$ cat config.mk
export PLATFORM = ihp-sg13g2
export DESIGN_NAME = inv_mix_columns_iter
export DESIGN_NICKNAME = d
export VERILOG_FILES = /design/src/rtl/aes_pkg.sv /design/src/rtl/inv_mix_column.sv /design/src/rtl/inv_mix_columns_iter.sv
export SDC_FILE = /design/constraint.sdc
export NUM_CORES = 1
export LEC_CHECK = 0
export ABC_AREA = 0
export ABC_CLOCK_PERIOD_IN_PS = 2200
export BUFFER_PORTS_ARGS = -buffer_cell sg13g2_buf_2
export CAP_MARGIN = 20
export CELL_PAD_IN_SITES_DETAIL_PLACEMENT = 0
export CELL_PAD_IN_SITES_GLOBAL_PLACEMENT = 1
export CORE_MARGIN = 20
export CORE_UTILIZATION = 39
export CTS_CLUSTER_SIZE = 8
export DETAILED_ROUTE_END_ITERATION = 6
export HOLD_SLACK_MARGIN = 0.15
export PLACE_DENSITY = 0.89
export SLEW_MARGIN = 5
export SYNTH_ARGS = -nofsm -noshare
export SYNTH_HDL_FRONTEND = slang
export SYNTH_HIERARCHICAL = 1
export SYNTH_SLANG_ARGS = --single-unit
$ cat constraint.sdc
create_clock -name Clk -period 2.2 [get_ports Clk]
set_input_delay 0.22 -clock Clk [delete_from_list [all_inputs] [get_ports Clk]]
set_output_delay 0.22 -clock Clk [all_outputs]
set_load 0.1 [all_outputs]
$ cat src/rtl/aes_pkg.sv
// Shared AES definitions: block width, iterative-unit state encodings and GF(2^8) helpers.
package aes_pkg;

    localparam int unsigned AES_BLOCK_W = 128;

    localparam logic [1:0] StIdle = 2'd0;
    localparam logic [1:0] StCalc = 2'd1;
    localparam logic [1:0] StDone = 2'd2;

    // Multiply by x modulo x^8+x^4+x^3+x+1.
    function automatic logic [7:0] gf_xtime(input logic [7:0] a);
        return {a[6:0], 1'b0} ^ (a[7] ? 8'h1b : 8'h00);
    endfunction

    function automatic logic [7:0] gf_mul9(input logic [7:0] a);
        logic [7:0] x2, x4, x8;
        x2 = gf_xtime(a);
        x4 = gf_xtime(x2);
        x8 = gf_xtime(x4);
        return x8 ^ a;
    endfunction

    function automatic logic [7:0] gf_mul11(input logic [7:0] a);
        logic [7:0] x2, x4, x8;
        x2 = gf_xtime(a);
        x4 = gf_xtime(x2);
        x8 = gf_xtime(x4);
        return x8 ^ x2 ^ a;
    endfunction

    function automatic logic [7:0] gf_mul13(input logic [7:0] a);
        logic [7:0] x2, x4, x8;
        x2 = gf_xtime(a);
        x4 = gf_xtime(x2);
        x8 = gf_xtime(x4);
        return x8 ^ x4 ^ a;
    endfunction

    function automatic logic [7:0] gf_mul14(input logic [7:0] a);
        logic [7:0] x2, x4, x8;
        x2 = gf_xtime(a);
        x4 = gf_xtime(x2);
        x8 = gf_xtime(x4);
        return x8 ^ x4 ^ x2;
    endfunction

endpackage

$ cat src/rtl/inv_mix_column.sv
// Combinational AES InvMixColumns transform of a single 32-bit column (row 0 in the MSBs).
module inv_mix_column
    import aes_pkg::*;
(
    input  logic [31:0] col_i,
    output logic [31:0] col_o
);

    logic [7:0] s0, s1, s2, s3;

    assign s0 = col_i[31:24];
    assign s1 = col_i[23:16];
    assign s2 = col_i[15:8];
    assign s3 = col_i[7:0];

    assign col_o[31:24] = gf_mul14(s0) ^ gf_mul11(s1) ^ gf_mul13(s2) ^ gf_mul9(s3);
    assign col_o[23:16] = gf_mul9(s0)  ^ gf_mul14(s1) ^ gf_mul11(s2) ^ gf_mul13(s3);
    assign col_o[15:8]  = gf_mul13(s0) ^ gf_mul9(s1)  ^ gf_mul14(s2) ^ gf_mul11(s3);
    assign col_o[7:0]   = gf_mul11(s0) ^ gf_mul13(s1) ^ gf_mul9(s2)  ^ gf_mul14(s3);

endmodule

$ cat src/rtl/inv_mix_columns_iter.sv
// Iterative InvMixColumns: one column per clock through a shared column unit,
// result held in the working register until the downstream handshake.
module inv_mix_columns_iter
    import aes_pkg::*;
(
    input  logic                   Clk,
    input  logic                   RstN,
    input  logic                   InValid,
    output logic                   InReady,
    input  logic [AES_BLOCK_W-1:0] InData,
    output logic                   OutValid,
    input  logic                   OutReady,
    output logic [AES_BLOCK_W-1:0] OutData,
    output logic                   Busy
);

    logic [1:0]       state_q, state_d;
    logic [1:0]       col_cnt_q, col_cnt_d;
    logic [3:0][31:0] data_q, data_d;
    logic             in_ready_q, in_ready_d;
    logic [1:0]       col_idx;
    logic [31:0]      col_in, col_out;

    // Column 0 sits in the MSBs, i.e. packed element 3.
    assign col_idx = 2'd3 - col_cnt_q;
    assign col_in  = data_q[col_idx];

    inv_mix_column u_inv_mix_column (
        .col_i(col_in),
        .col_o(col_out)
    );

    always_comb begin
        state_d   = state_q;
        col_cnt_d = col_cnt_q;
        data_d    = data_q;
        case (state_q)
            StIdle: begin
                if (InValid && in_ready_q) begin
                    data_d    = InData;
                    col_cnt_d = 2'd0;
                    state_d   = StCalc;
                end
            end
            StCalc: begin
                data_d[col_idx] = col_out;
                col_cnt_d       = col_cnt_q + 2'd1;
                if (col_cnt_q == 2'd3) begin
                    state_d = StDone;
                end
            end
            StDone: begin
                if (OutReady) begin
                    state_d = StIdle;
                end
            end
            default: state_d = StIdle;
        endcase
        // Registered so InReady stays low while reset is asserted.
        in_ready_d = (state_d == StIdle);
    end

    always_ff @(posedge Clk or negedge RstN) begin
        if (!RstN) begin
            state_q    <= StIdle;
            col_cnt_q  <= 2'd0;
            data_q     <= '0;
            in_ready_q <= 1'b0;
        end else begin
            state_q    <= state_d;
            col_cnt_q  <= col_cnt_d;
            data_q     <= data_d;
            in_ready_q <= in_ready_d;
        end
    end

    assign InReady  = in_ready_q;
    assign OutValid = (state_q == StDone);
    assign OutData  = data_q;
    assign Busy     = (state_q == StCalc) || (state_q == StDone);

endmodule
$ cat ihp-sg13g2_excerpts/config.mk
# Some lines of ihp-sg13g2/config.mk
# The design's config.mk overrides what is set with ?=.
export DONT_USE_CELLS += \
sg13g2_lgcp_1 \
sg13g2_sighold \
sg13g2_slgcp_1 \
sg13g2_dfrbp_2
export IO_PLACER_V ?= Metal2
export IO_PLACER_H ?= Metal3
export CORE_MARGIN ?= 17.5
export PLACE_DENSITY ?= 0.65
export MIN_ROUTING_LAYER    ?= Metal2
export MAX_ROUTING_LAYER    ?= Metal5
$ cat ihp-sg13g2_excerpts/tech.lef
# Some lines of ihp-sg13g2/lef/sg13g2_tech.lef
LAYER Metal1
  TYPE ROUTING ;
  DIRECTION HORIZONTAL ;
  PITCH 0.42 ;
  WIDTH 0.16 ;
END Metal1
LAYER Metal2
  TYPE ROUTING ;
  DIRECTION VERTICAL ;
  PITCH 0.48 ;
  WIDTH 0.20 ;
END Metal2
LAYER Metal3
  TYPE ROUTING ;
  DIRECTION HORIZONTAL ;
  PITCH 0.42 ;
  WIDTH 0.20 ;
END Metal3
LAYER Metal4
  TYPE ROUTING ;
  DIRECTION VERTICAL ;
  PITCH 0.48 ;
  WIDTH 0.20 ;
END Metal4
LAYER Metal5
  TYPE ROUTING ;
  DIRECTION HORIZONTAL ;
  PITCH 0.42 ;
  WIDTH 0.20 ;
END Metal5
# Some lines of ihp-sg13g2/lef/sg13g2_stdcell.lef
SITE CoreSite
  CLASS CORE ;
  SIZE 0.48 BY 3.78 ;
END CoreSite
$ cat ihp-sg13g2_excerpts/setRC.tcl
# Some lines of ihp-sg13g2/setRC.tcl
# kohm/um and pF/um, for estimates until the routed wires are extracted.
set_layer_rc -layer Metal2 -resistance 2.53519E-03 -capacitance 1.69121E-04
set_layer_rc -layer Metal3 -resistance 1.54329E-03 -capacitance 1.82832E-04
set_layer_rc -layer Metal4 -resistance 6.31424E-04 -capacitance 1.66454E-04
set_layer_rc -layer Metal5 -resistance 6.84051E-04 -capacitance 8.57431E-05
set_wire_rc -signal -resistance 2.07259E-03 -capacitance 1.73072E-04
set_wire_rc -clock -resistance 2.48603E-03 -capacitance 1.44812E-04
$ cat ihp-sg13g2_excerpts/cells.lib
/* Parts of the Liberty data used for synthesis and timing (excerpt, values as in the source).
   Cells: for some kinds of gate, the type with the most instances after synthesis of run 1. Some
   cells of the worst setup path after layout of run 1 are included. Some of that path's arcs have
   their delay table, with only the index points near the path's slews and loads. Where several
   tables fit an arc's edges, the slowest sets its delay; tables that set no delay on this path are
   left out. Other cells, attributes and tables are omitted. */
/* ihp-sg13g2/lib/sg13g2_stdcell_typ_1p20V_25C.lib */
library (sg13g2_stdcell_typ_1p20V_25C) {
  delay_model : table_lookup;
  capacitive_load_unit (1,pf);
  leakage_power_unit : "1pW";
  time_unit : "1ns";
  voltage_unit : "1V";
  input_threshold_pct_fall : 50;
  input_threshold_pct_rise : 50;
  nom_temperature : 25;
  nom_voltage : 1.2;
  output_threshold_pct_fall : 50;
  output_threshold_pct_rise : 50;
  slew_lower_threshold_pct_fall : 20;
  slew_lower_threshold_pct_rise : 20;
  slew_upper_threshold_pct_fall : 80;
  slew_upper_threshold_pct_rise : 80;
  operating_conditions (sg13g2_stdcell_typ_1p20V_25C) {
    process : 1;
    temperature : 25;
    voltage : 1.2;
  }
  lu_table_template (TIMING_DELAY_7x7ds1) {
    variable_1 : input_net_transition;
    variable_2 : total_output_net_capacitance;
  }
  cell (sg13g2_a221oi_1) {
    area : 14.5152;
    pin (Y) {
      direction : "output";
      function : "!((A1*A2)+(B1*B2)+C1)";
      timing () {
        related_pin : "C1";
        timing_sense : negative_unate;
        timing_type : combinational;
        when : "(!A1 * !A2 * B1 * !B2)";
        cell_rise (TIMING_DELAY_7x7ds1) {
          index_1 ("0.0186, 0.0966, 0.174");
          index_2 ("0.001, 0.0234, 0.039");
          values ( \
            "0.0608354, 0.227885, 0.341697", \
            "0.0892334, 0.26018, 0.37449", \
            "0.109292, 0.292247, 0.406441" \
          );
        }
      }
    }
    pin (A1) {
      direction : "input";
      capacitance : 0.00296655;
      rise_capacitance : 0.00294125;
      fall_capacitance : 0.00299185;
    }
    pin (A2) {
      direction : "input";
      capacitance : 0.00300247;
      rise_capacitance : 0.00305076;
      fall_capacitance : 0.00295419;
    }
    pin (B1) {
      direction : "input";
      capacitance : 0.00292453;
      rise_capacitance : 0.00291621;
      fall_capacitance : 0.00293285;
    }
    pin (B2) {
      direction : "input";
      capacitance : 0.00302059;
      rise_capacitance : 0.00308525;
      fall_capacitance : 0.00295594;
    }
    pin (C1) {
      direction : "input";
      capacitance : 0.0028559;
      rise_capacitance : 0.00293337;
      fall_capacitance : 0.00277843;
    }
  }
  cell (sg13g2_buf_2) {
    area : 9.072;
    pin (X) {
      direction : "output";
      function : "A";
      timing () {
        related_pin : "A";
        timing_sense : positive_unate;
        timing_type : combinational;
        cell_rise (TIMING_DELAY_7x7ds1) {
          index_1 ("0.0186, 0.0966, 0.174");
          index_2 ("0.001, 0.0468");
          values ( \
            "0.0560683, 0.126202", \
            "0.0935084, 0.164723", \
            "0.117733, 0.190429" \
          );
        }
      }
    }
    pin (A) {
      direction : "input";
      capacitance : 0.00261926;
      rise_capacitance : 0.002663;
      fall_capacitance : 0.00257552;
    }
  }
  cell (sg13g2_dfrbpq_1) {
    area : 48.9888;
    cell_leakage_power : 510.516;
    pin (Q) {
      direction : "output";
      function : "IQ";
    }
    pin (CLK) {
      direction : "input";
      capacitance : 0.00276968;
      rise_capacitance : 0.00296935;
      fall_capacitance : 0.00253673;
    }
    pin (D) {
      direction : "input";
      capacitance : 0.00141962;
      rise_capacitance : 0.00140953;
      fall_capacitance : 0.00142972;
    }
    pin (RESET_B) {
      direction : "input";
      capacitance : 0.00508666;
      rise_capacitance : 0.00509659;
      fall_capacitance : 0.00507838;
    }
    ff (IQ,IQN) {
      clear : "RESET_B'";
      clocked_on : "CLK";
      next_state : "D";
    }
  }
  cell (sg13g2_dfrbpq_2) {
    area : 50.8032;
    pin (Q) {
      direction : "output";
      function : "IQ";
      timing () {
        related_pin : "CLK";
        timing_sense : non_unate;
        timing_type : rising_edge;
        cell_rise (TIMING_DELAY_7x7ds1) {
          index_1 ("0.0186, 0.0966");
          index_2 ("0.001, 0.0468");
          values ( \
            "0.167479, 0.239245", \
            "0.205028, 0.276785" \
          );
        }
      }
    }
    pin (CLK) {
      direction : "input";
      capacitance : 0.00277906;
      rise_capacitance : 0.00297907;
      fall_capacitance : 0.00254571;
    }
    pin (D) {
      direction : "input";
      capacitance : 0.00142328;
      rise_capacitance : 0.00141333;
      fall_capacitance : 0.00143324;
    }
    pin (RESET_B) {
      direction : "input";
      capacitance : 0.00513072;
      rise_capacitance : 0.00514108;
      fall_capacitance : 0.00512209;
    }
    ff (IQ,IQN) {
      clear : "RESET_B'";
      clocked_on : "CLK";
      next_state : "D";
    }
  }
  cell (sg13g2_inv_1) {
    area : 5.4432;
    cell_leakage_power : 63.0032;
    pin (Y) {
      direction : "output";
      function : "!(A)";
    }
    pin (A) {
      direction : "input";
      capacitance : 0.00286745;
      rise_capacitance : 0.0029192;
      fall_capacitance : 0.00281571;
    }
  }
  cell (sg13g2_nor3_2) {
    area : 16.3296;
    pin (Y) {
      direction : "output";
      function : "!(A+B+C)";
      timing () {
        related_pin : "A";
        timing_sense : negative_unate;
        timing_type : combinational;
        cell_fall (TIMING_DELAY_7x7ds1) {
          index_1 ("0.0186, 0.0966");
          index_2 ("0.001, 0.0468");
          values ( \
            "0.0262725, 0.0810748", \
            "0.0566135, 0.128272" \
          );
        }
      }
    }
    pin (A) {
      direction : "input";
      capacitance : 0.00575969;
      rise_capacitance : 0.00569391;
      fall_capacitance : 0.00582547;
    }
    pin (B) {
      direction : "input";
      capacitance : 0.0057518;
      rise_capacitance : 0.00575015;
      fall_capacitance : 0.00575344;
    }
    pin (C) {
      direction : "input";
      capacitance : 0.00557185;
      rise_capacitance : 0.00574315;
      fall_capacitance : 0.00540054;
    }
  }
  cell (sg13g2_xnor2_1) {
    area : 14.5152;
    cell_leakage_power : 194.767;
    pin (Y) {
      direction : "output";
      function : "!(A^B)";
      timing () {
        related_pin : "A";
        timing_sense : non_unate;
        timing_type : combinational;
        cell_rise (TIMING_DELAY_7x7ds1) {
          index_1 ("0.0186, 0.0966, 0.174");
          index_2 ("0.001, 0.0234");
          values ( \
            "0.0543961, 0.186415", \
            "0.0819378, 0.218583", \
            "0.0990472, 0.246367" \
          );
        }
      }
    }
    pin (A) {
      direction : "input";
      capacitance : 0.00562179;
      rise_capacitance : 0.00565498;
      fall_capacitance : 0.0055886;
    }
    pin (B) {
      direction : "input";
      capacitance : 0.00508831;
      rise_capacitance : 0.00510961;
      fall_capacitance : 0.00506701;
    }
  }
}
=== Cells and area after synthesis of run 1, for the excerpt's cell types ===
{| class="wikitable"
|+ Instances and area
! library cell !! number !! area (sq um)
|-
| inv_1 || 259 || 1,409.8
|-
| xnor2_1 || 188 || 2,728.9
|-
| dfrbpq_1 || 133 || 6,515.5
|-
| a221oi_1 || 128 || 1,857.9
|-
| buf_2 || 20 || 181.4
|-
| other types (20) || 272 || 4,036.9
|-
| all cells || 1,000 || 16,730.4
|}

=== Worst setup path after layout of run 1, arc by arc ===
Loads are pin plus wire capacitance. Wire resistance can move a delay away from a plain table lookup.

* Kind: register -> register
* Launch clock arrival: 0.3717 ns

{| class="wikitable"
|+ Arc by arc
! library cell !! arc !! edges !! wire delay to the input (ns) !! slew at the input (ns) !! fanout !! output load (pF) !! cell delay (ns)
|-
| dfrbpq_2 || CLK -> Q || rise -> rise || 0.0000 || 0.0288 || 2 || 0.0206 || 0.2031
|-
| buf_8 || A -> X || rise -> rise || 0.0001 || 0.0540 || 7 || 0.0730 || 0.1002
|-
| mux4_1 || S0 -> X || rise -> fall || 0.0027 || 0.0493 || 3 || 0.0327 || 0.3146
|-
| xnor2_1 || A -> Y || fall -> rise || 0.0013 || 0.1256 || 2 || 0.0124 || 0.1600
|-
| xnor2_1 || A -> Y || rise -> rise || 0.0002 || 0.1362 || 2 || 0.0130 || 0.1668
|-
| xnor2_1 || A -> Y || rise -> rise || 0.0001 || 0.1392 || 2 || 0.0104 || 0.1513
|-
| xnor2_1 || A -> Y || rise -> rise || 0.0001 || 0.1202 || 2 || 0.0168 || 0.1859
|-
| xnor2_1 || A -> Y || rise -> rise || 0.0004 || 0.1675 || 2 || 0.0141 || 0.1829
|-
| buf_2 || A -> X || rise -> rise || 0.0002 || 0.1504 || 1 || 0.0142 || 0.1311
|-
| xnor2_1 || A -> Y || rise -> rise || 0.0003 || 0.0440 || 1 || 0.0103 || 0.1187
|-
| buf_2 || A -> X || rise -> rise || 0.0002 || 0.1248 || 4 || 0.0271 || 0.1427
|-
| nor3_2 || A -> Y || rise -> fall || 0.0010 || 0.0670 || 1 || 0.0068 || 0.0534
|-
| a221oi_1 || C1 -> Y || fall -> rise || 0.0001 || 0.0529 || 1 || 0.0077 || 0.1235
|}

* Data arrival time: 2.4124 ns
* Data required time: 2.4094 ns
* Setup slack: -0.0030 ns

==> results of run 1 <==
==> worst max-delay path: cells and delay by family, from the launching register on <==
| kind | cells | cell delay [ns] |
|---|---|---|
| AOI/OAI and AO/OA | 1 | 0.12 |
| xor gates and xnor gates | 6 | 0.97 |
| buffers and inverters | 3 | 0.37 |
| DFF | 1 | 0.20 |
| muxes | 1 | 0.31 |
| and+or+nand+nor | 1 | 0.05 |
==> timing repair <==
item | CTS | global route
gates resized for setup | 2 | 28
hold buffers | 129 | 0
endpoints found under the setup margin | 60 | 104
setup buffers | 25 | 36
pin swaps | 20 | 44
endpoints found under the hold margin | 130 | 0
==> Yosys cell counts, types with 2 or more instances <==
library cell | instances | area [µm²]
nand2b_1 | 4 | 36.3
mux4_1 | 32 | 1220
and2_1 | 3 | 27.2
inv_1 | 259 | 1410
dfrbpq_1 | 133 | 6520
a221oi_1 | 128 | 1860
buf_4 | 23 | 334
xnor2_1 | 188 | 2730
buf_2 | 20 | 181
buf_16 | 2 | 90.7
xor2_1 | 22 | 319
buf_1 | 12 | 87.1
o21ai_1 | 6 | 54.4
nor2b_1 | 2 | 18.1
nor2_1 | 2 | 14.5
nor3_1 | 128 | 1160
nand2_1 | 2 | 14.5
a22oi_1 | 4 | 43.4
a21oi_1 | 2 | 18.1
buf_8 | 23 | 543
==> cell type report <==
class | instances | area (µm²)
fill | 2217 | 18600
multi-input combinational | 528 | 7610
sequential | 133 | 6540
timing repair buffer | 619 | 6480
clock buffer | 52 | 1530
inverter | 259 | 1410
clock inverter | 5 | 27.2
==> flip-flops by register name, summed over array words and instances, names as in the netlist <==
name       count
OutData      128
col_cnt_q      2
state_q        2
InReady        1
==> kinds of logic after synthesis <==
| logic type | share of synthesized area, % |
|---|---|
| AO/OA/AOI/OAI | 11.9 |
| XOR/XNOR | 18.2 |
| buffers and inverters | 15.8 |
| AND/OR/NAND/NOR | 7.86 |
| flip-flops | 38.9 |
| multiplexers | 7.29 |
==> metrics by stage <==
stage / cells / area, µm²
2_1_floorplan: 1000 / 16800
3_3_place_gp: 1349 / 19200
3_5_place_dp: 1349 / 19200
4_1_cts: 1560 / 23100
5_1_grt: 1596 / 23600
6_report: 1596 / 23600
==> worst max-delay path by stage <==
stage | end | depth (start not counted) | slack (ns)
2_1_floorplan | OutData[19] | 9 | 0.007
3_3_place_gp | OutData[75] | 12 | -0.08
3_5_place_dp | OutData[108] | 11 | -0.12
4_1_cts | OutData[108] | 13 | -0.02
5_1_grt | OutData[84] | 13 | -0.08
6_report | OutData[84] | 12 | -0.003
==> metal layers <==
layer / routed length [µm] / track usage, %
Metal4: 4490 / 1.20
Metal5: 122 / 0
Metal2: 25000 / 26.9
Metal3: 24400 / 18.3
==> layout by cell type, fill, tap and decap left out, drive strengths merged <==
master | synthesis | routed
buf | 80 | 542
inv | 259 | 264
xnor2 | 188 | 188
dfrbpq | 133 | 133
dlygate4sd3 | 0 | 129
a221oi | 128 | 128
nor3 | 128 | 128
mux4 | 32 | 32
xor2 | 22 | 22
o21ai | 6 | 6
nand2b | 4 | 4
a22oi | 4 | 4
and2 | 3 | 3
nand2 | 3 | 3
nor2 | 3 | 3
nor2b | 3 | 3
a21oi | 2 | 2
a21o | 1 | 1
or2 | 1 | 1
==> results by group, run 1 <==
Outcome
  • Status: complete, but fails checks
  • Failing checks: max-fanout violations, negative setup slack

Synthesis
  • Yosys reg bits: ~130
  • YS warnings: 4
  • Avg Synthesized Cell Area: 16.7 µm²
  • Synth Instances: 1000
  • Top FF cell, synth: dfrbpq_1
  • Post-synthesis sequential area ratio: 38.9%
  • Unique masters post-synth: 25
  • Mapped Area: 16700 µm²
  • Syn nets: approximately 1100

Place
  • Pre-CTS setup slack: -0.125 ns
  • GPL Wtd Cong: between 0.5 and 0.6
  • HPWL after DPL: 41600 µm
  • Port bufs: 262

Setup path
  • CP peak stage delay: 0.31 ns
  • Reg2reg setup slack: -0.003 ns
  • Worst r2r dst: OutData[84]
  • CP Capture Type: flip-flop
  • Critical path arrival: 2.41 ns
  • Critical path class: reg2reg
  • Worst path cell trace: buf_8 -> mux4_1 -> xnor2_1 -> xnor2_1 -> xnor2_1 -> xnor2_1 -> xnor2_1 -> buf_2 -> xnor2_1 -> buf_2 -> nor3_2 -> a221oi_1
  • Worst R2R Start: col_cnt_q[1]
  • CP Launch Point: col_cnt_q[1]
  • CP max stage cell: mux4_1
  • Worst EP required: 2.41 ns
  • Cell mode on critical path: xnor2_1
  • Crit-path max FO: 7
  • Worst-case reg-to-reg path depth: 12
  • CP Launch Type: flip-flop

Timing
  • Clock Skews: 0.00766 ns
  • Crit share post-route: 100%
  • Setup TNS Final: -0.00295 ns
  • Fin. Hold Viols: 0
  • Fmax: 0.454 GHz
  • Measured slew at the worst slew-check pin: 0.671 ns
  • Max-fanout violation count: 1
  • Final min period: 2.20 ns
  • Slew Viols, Final: 0
  • RSZ-0062 raised after global routing: yes
  • Worst Slack Setup Final: -0.00295 ns
  • Relative slew margins: 73.3%
  • Min Hold Slack: 0.178 ns
  • Final setup vio count: 1

Routing
  • Routed vias: 9930
  • Final ANT Viol Nets: 0
  • Initial DRC Count: ~760
  • Router iterations before antenna repair: 5
  • Drt drc: 0
  • Via/cell ratio: 6.22
  • Drt wl/cell: 33.8 µm
  • Routed WL: 54000 µm

Clock tree
  • Worst-path clk slew: 0.03 ns
  • Clock Latency Late Sink: 0.37 ns
  • H-tree levels: 5
  • Clock buffer depth: 3
  • CTS Sinks: around 130
  • Clock root cell: buf_8
  • TritonCTS buffer count: between 40 and 50
  • TritonCTS clock tree: built

Die
  • N_taps: 0
  • Die width: 247 µm
  • Die area: 61100 µm²
  • Site Rows: 54
  • I/O pins: 263
  • Initial Util: 39.6%
  • Die Y: 247 µm
  • Total core area: 42200 µm²

Finish
  • Utilization after layout: roughly 56%
  • Number of nets in the layout: ~1700
  • Share of post-route cells with drive strength above 1: 24.7%
  • ANT cells: 0
  • Area Overhead vs Synth: 41.1%

Run
  • Max_cap viols: 0

GRT
  • Largest net degree at the start of global routing: 17
  • First-pass GRT wire length: 77500 µm
  • Vias in the first global route: 9975
  • Gr ovfl total: 0
  • Initial antenna violation count: 0
  • GRT Total Usage: 11.3%

Hold path
  • Hold WC Path Type: in2async
Power of run 1 is left out: the tool's default activity adds up to more than one toggle a clock period on the data nets, which glitch-free logic cannot reach.
==> run 2, diff against run 1 <==
--- a/config.mk
+++ b/config.mk
@@ -11,12 +11,13 @@
 export CAP_MARGIN = 20
 export CELL_PAD_IN_SITES_DETAIL_PLACEMENT = 0
 export CELL_PAD_IN_SITES_GLOBAL_PLACEMENT = 1
-export CORE_MARGIN = 20
+export CORE_MARGIN = 25
 export CORE_UTILIZATION = 39
 export CTS_CLUSTER_SIZE = 8
 export DETAILED_ROUTE_END_ITERATION = 6
 export HOLD_SLACK_MARGIN = 0.15
 export PLACE_DENSITY = 0.89
+export RECOVER_POWER = 25
 export SLEW_MARGIN = 5
 export SYNTH_ARGS = -nofsm -noshare
 export SYNTH_HDL_FRONTEND = slang
==> results by group, run 2 (synthesis results as in run 1) <==
GRT
  • First-pass GRT wire length: 80500 µm (+3.8%)
  • Largest net degree at the start of global routing: 17 (unchanged)
  • Initial antenna violation count: 0 (unchanged)
  • GRT Total Usage: 11.1% (-0.24 points)
  • Vias in the first global route: 9974 (-0.010%)
  • GR Metal4 Demand/Resource: 0.858% (-0.35 points)
  • GR Util Metal2: 27.4% (+0.46 points)
  • Busiest grt layer: Metal2
  • GR Util Metal3: 17.3% (-1.0 points)
  • Gr ovfl total: 0 (unchanged)

Die
  • Site Rows: 54 (unchanged)
  • Total core area: 42100 µm² (-0.23%)
  • Die width: 257 µm (+4.0%)
  • N_taps: 0 (unchanged)
  • Initial Util: 39.7% (+0.092 points)
  • Die area: 66100 µm² (+8.3%)
  • Die Y: 257 µm (+4.0%)
  • I/O pins: 263 (unchanged)

Finish
  • Share of post-route cells with drive strength above 1: 24.4% (-0.36 points)
  • Max FFs per register: 128 (unchanged)
  • Area Overhead vs Synth: 40.2%
  • Number of nets in the layout: 1713 (-0.52%)
  • ANT cells: 0 (unchanged)
  • Non-filler cells, final: 1587 (-0.56%)
  • Most common cell after layout, fill and taps aside: buf_2
  • Most frequent cells in the layout: buf_2 (299), inv_1 (264), xnor2_1 (188)

Clock tree
  • Clock buffer depth: 3 (unchanged)
  • H-tree levels: 5 (unchanged)
  • Worst-path clk slew: 0.03 ns (about the same)
  • Clock Latency Late Sink: 0.38 ns (about the same)
  • Clock root cell: buf_8
  • TritonCTS buffer count: 49 (unchanged)
  • CTS Sinks: 133 (unchanged)
  • TritonCTS clock tree: built

Timing
  • Final min period: 2.16 ns (-0.0389 ns)
  • Relative slew margins: 71.7% (-1.6 points)
  • Clock Skews: 0.00784 ns (+0.000177 ns)
  • Measured slew at the worst slew-check pin: 0.710 ns (+0.0392 ns)
  • Fmax: 0.462 GHz (+1.8%)
  • Fin. Hold Viols: 0 (unchanged)
  • Max-fanout violation count: 1 (unchanged)
  • Slew Viols, Final: 0 (unchanged)
  • Final setup vio count: 0 (-1)
  • RSZ-0062 raised after global routing: yes
  • Setup TNS Final: 0 ns (+0.00295 ns)
  • Worst Slack Setup Final: 0.0360 ns (+0.0389 ns)
  • Crit share post-route: 98.4% (-1.8 points)

Setup path
  • CP max stage cell: mux4_1
  • Cell mode on critical path: xnor2_1
  • Worst-case reg-to-reg path depth: 11 (-1)
  • Critical path class: reg2reg
  • Crit-path max FO: 7 (unchanged)
  • CP peak stage delay: 0.35 ns (+0.04 ns)
  • Worst EP required: 2.40 ns (about the same)
  • Worst path cell trace: buf_1 -> mux4_1 -> xnor2_1 -> xnor2_1 -> xnor2_1 -> buf_1 -> xnor2_1 -> xnor2_1 -> buf_2 -> nor3_1 -> a221oi_1
  • CP Capture Type: flip-flop
  • CP Launch Type: flip-flop
  • Critical path arrival: 2.37 ns (-0.04 ns)

Place
  • Port bufs: 262 (unchanged)
  • GPL Wtd Cong: 0.580 (-2.3%)
  • Placed cell count: 1347 (-0.15%)
  • Pre-CTS setup slack: -0.178 ns (-0.0536 ns)
  • HPWL after DPL: 43400 µm (+4.3%)

Routing
  • Drt drc: 0 (unchanged)
  • Router iterations before antenna repair: 5 (unchanged)
  • Routed vias: 10100 (+1.4%)
  • Final ANT Viol Nets: 0 (unchanged)
  • Drt wl/cell: 35.8 µm (+5.8%)
  • Routed WL: 56800 µm (+5.2%)
  • Initial DRC Count: 955 (+25%)
  • Via/cell ratio: 6.35 (+2.0%)

Outcome
  • Status: complete, but fails checks
  • Failing checks: max-fanout violations

Hold path
  • Hold WC Path Type: reg2reg
  • Hold Crit Depth: 2

Run
  • Max_cap viols: 0 (unchanged)
## run 2: cell types whose count changed in the layout (fill, tap and decap cells not counted), sizes merged
cell / delta
buf: -11
dlygate4sd3: +2
## run 2: worst paths after layout
kind / startpoint / to / slack, ns
max in group asynchronous: RstN / OutData[40] / 0.85
max: col_cnt_q[1] / OutData[101] / 0.04
min in group asynchronous: RstN / OutData[60] / 0.58
min reg2reg: OutData[55] / OutData[55] / 0.32
max reg2reg: col_cnt_q[1] / OutData[101] / 0.04
min: OutData[55] / OutData[55] / 0.32
## run 2: critical path: cells and delay by family, from the launching register on
kind	cells	cell delay, ns
AND/OR/NAND/NOR	1	0.06
buffers and inverters	3	0.54
flip-flops	1	0.21
XOR/XNOR	5	0.68
AO/OA/AOI/OAI	1	0.15
multiplexers	1	0.35
## run 2: what timing repair did
action                                  4_1_cts  5_1_grt
hold buffers                                131        0
pin swaps                                    22       29
setup buffers                                24       28
endpoints found under the hold margin       132        0
resized for setup                             5       12
endpoints found under the setup margin       94      114
## run 2: cell type report
type / instances / area [µm²]
timing repair buffer: 610 / 6350
clock inverter: 5 / 27.2
clock buffer: 52 / 1530
multi-input combinational: 528 / 7590
sequential: 133 / 6540
fill: 2224 / 18700
inverter: 259 / 1410
## run 2: through the flow
step / area, µm² / hold slack [ns] / utilization [%]
after global placement: 19300 / 0.301 / 45.7
final: 23500 / 0.316 / 55.7
after global routing: 23500 / 0.324 / 55.7
after floorplan: 16800 / 0.301 / -
after detailed placement: 19300 / 0.304 / 45.7
after CTS: 23200 / 0.312 / 55.1
## run 2: per-layer routing
layer | vias up | wire length [µm]
Metal4 | 10 | 4290
Metal2 | 4836 | 27500
Metal1 | 4662 | -
Metal5 | - | 54
Metal3 | 565 | 25000
Power of run 2 is left out for the same reason.
==> run 3, diff against run 2 <==
--- a/config.mk
+++ b/config.mk
@@ -11,15 +11,12 @@
 export CAP_MARGIN = 20
 export CELL_PAD_IN_SITES_DETAIL_PLACEMENT = 0
 export CELL_PAD_IN_SITES_GLOBAL_PLACEMENT = 1
-export CORE_MARGIN = 25
-export CORE_UTILIZATION = 39
+export CORE_UTILIZATION = 38
 export CTS_CLUSTER_SIZE = 8
 export DETAILED_ROUTE_END_ITERATION = 6
 export HOLD_SLACK_MARGIN = 0.15
 export PLACE_DENSITY = 0.89
 export RECOVER_POWER = 25
-export SLEW_MARGIN = 5
 export SYNTH_ARGS = -nofsm -noshare
 export SYNTH_HDL_FRONTEND = slang
-export SYNTH_HIERARCHICAL = 1
 export SYNTH_SLANG_ARGS = --single-unit
==> results by group, run 3 <==
Clock tree
  • H-tree levels: 5 (unchanged)
  • Clock Latency Late Sink: 0.37 ns (about the same)
  • Clock buffer depth: 3 (unchanged)
  • CTS Sinks: 133 (unchanged)
  • Worst-path clk slew: 0.02 ns (about the same)
  • TritonCTS buffer count: 49 (unchanged)
  • TritonCTS clock tree: built
  • Clock root cell: buf_8

GRT
  • Initial antenna violation count: 0 (unchanged)
  • GRT Total Usage: 11.9% (+0.76 points)
  • Gr ovfl total: 0 (unchanged)
  • Vias in the first global route: 8668 (-13%)
  • Largest net degree at the start of global routing: 17 (unchanged)
  • First-pass GRT wire length: 70800 µm (-12%)

Synthesis
  • Post-synth top cells: xnor2_1 (182), dfrbpq_1 (133), nand2_1 (128)
  • Yosys top cell area share: 44.1% (+5.1 points)
  • Synth area leader: dfrbpq_1
  • Top-count cell post-synth: xnor2_1
  • Yosys reg bits: 133 (unchanged)
  • YS warnings: 1 (-3)
  • Post-synthesis sequential area ratio: 44.1% (+5.1 points)
  • Unique masters post-synth: 24 (-4.0%)
  • Syn nets: 963 (-15%)
  • Synth Instances: 831 (-17%)
  • Top FF cell, synth: dfrbpq_1
  • Avg Synthesized Cell Area: 17.8 µm² (+6.3%)
  • Mapped Area: 14800 µm² (-12%)
  • Top post-synthesis cells by area: dfrbpq_1 (44%), xnor2_1 (18%), mux4_1 (8.2%), a22oi_1 (7.1%), nand2_1 (6.3%)

Place
  • GPL Wtd Cong: 0.575 (-0.78%)
  • Pre-CTS setup slack: -0.0401 ns (+0.138 ns)
  • HPWL after DPL: 37800 µm (-13%)
  • Port bufs: 262 (unchanged)

Die
  • N_taps: 0 (unchanged)
  • Site Rows: 51 (-5.6%)
  • Die area: 53900 µm² (-18%)
  • Die width: 232 µm (-9.7%)
  • Die Y: 232 µm (-9.7%)
  • Total core area: 37900 µm² (-9.9%)
  • I/O pins: 263 (unchanged)
  • Initial Util: 39.0% (-0.74 points)

Timing
  • Crit share post-route: 97.8% (-0.58 points)
  • Final setup vio count: 0 (unchanged)
  • Fin. Hold Viols: 0 (unchanged)
  • Min Hold Slack: 0.172 ns (-0.144 ns)
  • Final min period: 2.15 ns (-0.0127 ns)
  • Clock Skews: 0.00786 ns (+0.0000231 ns)
  • Slew Viols, Final: 0 (unchanged)
  • Max-fanout violation count: 1 (unchanged)
  • Fmax: 0.465 GHz (+0.59%)
  • Worst Slack Setup Final: 0.0486 ns (+0.0127 ns)
  • Measured slew at the worst slew-check pin: 0.650 ns (-0.0597 ns)
  • Relative slew margins: 74.1% (+2.4 points)

Routing
  • Drt wl/cell: 36.2 µm (+1.0%)
  • Metal4 WL post-DR: 3420 µm (-20%)
  • Metal2 wire length: 24400 µm (-11%)
  • Final ANT Viol Nets: 0 (unchanged)
  • Routed wl Metal3: 21900 µm (-13%)
  • Routed vias: 8744 (-13%)
  • Initial DRC Count: 637 (-33%)
  • Drt drc: 0 (unchanged)
  • Routed WL: 49700 µm (-12%)
  • Via/cell ratio: 6.36 (+0.19%)
  • Router iterations before antenna repair: 4 (-1)

Finish
  • ANT cells: 0 (unchanged)
  • Number of nets in the layout: 1503 (-12%)
  • Sequential cell area: 6520 µm² (-0.39%)
  • Max FFs per register: 128 (unchanged)
  • Most common cell after layout, fill and taps aside: buf_2
  • Most frequent cells in the layout: buf_2 (284), xnor2_1 (182), buf_1 (137)
  • Share of post-route cells with drive strength above 1: 24.9% (+0.49 points)
  • Fillers: 2016 (-9.4%)
  • Area Overhead vs Synth: 45.4%
  • Area occupied by multi-input gates: 7580 µm² (-0.12%)

Setup path
  • Critical path arrival: 2.39 ns (+0.02 ns)
  • Critical path class: reg2reg
  • Crit-path max FO: 8 (+1)
  • CP Launch Type: flip-flop
  • CP Capture Type: flip-flop
  • Worst EP required: 2.44 ns (+0.04 ns)

Run
  • Max_cap viols: 0 (unchanged)

Hold path
  • Hold WC Path Type: in2reg

Outcome
  • Status: complete, but fails checks
  • Failing checks: max-fanout violations
run 3: kinds of logic after synthesis:
logic type	after synthesis	share of synthesized area, %
flip-flops	133	44.1
XOR/XNOR	199	19.5
AND/OR/NAND/NOR	204	10.6
AO/OA/AOI/OAI	188	12.9
buffers and inverters	75	4.64
multiplexers	32	8.25
run 3: what timing repair did:
item / 4_1_cts / 5_1_grt
resized for setup: 0 / 2
setup buffers: 2 / 33
endpoints found under the setup margin: 1 / 74
endpoints found under the hold margin: 129 / 1
pin swaps: 2 / 29
hold buffers: 128 / 1
run 3: final timing paths:
kind                                    from           to  slack, ns  cells after the start
min in group asynchronous               RstN  OutData[80]       0.37                      2
worst max register to register  col_cnt_q[1]  OutData[43]       0.05                     10
worst max-delay path            col_cnt_q[1]  OutData[43]       0.05                     10
max in group asynchronous               RstN  OutData[89]       1.26                      4
worst min-delay path              InData[31]  OutData[31]       0.17                      4
worst min register to register   OutData[22]  OutData[22]       0.32                      2
run 3: cell type report:
cell class / count / share of cell area (%)
Clock buffer: 50 / 7.03
Clock inverter: 5 / 0.127
Inverter: 8 / 0.203
Multi-Input combinational cell: 623 / 35.3
Sequential cell: 133 / 30.3
Timing Repair Buffer: 556 / 27.0
run 3: through the flow:
stage | utilization [%] | area (µm²) | setup TNS [ns] | std cells
after global routing | 56.6 | 21500 | -0.0603 | 1375
after detailed placement | 46.2 | 17500 | -0.0401 | 1156
after global placement | 46.2 | 17500 | 0 | 1156
after floorplan | - | 14800 | 0 | 831
final | 56.6 | 21500 | 0 | 1375
after CTS | 55.8 | 21200 | 0 | 1341
run 3: worst max-delay path, stage by stage (launching register included):
cell and delay (ns):
dfrbpq_1 0.24, buf_8 0.14, mux4_1 0.26, xnor2_1 0.20, xnor2_1 0.24, xnor2_1 0.21, xnor2_1 0.19, xnor2_1 0.13
buf_2 0.12, xnor2_1 0.18, o21ai_1 0.11
run 3: metal layers:
| layer | GRT usage, % | share of wire, % |
|---|---|---|
| Metal2 | 29.7 | 49 |
| Metal3 | 18.3 | 44 |
| Metal4 | 0.702 | 6.9 |
| Metal5 | 0 | 0.14 |
Power of run 3 is left out for the same reason.
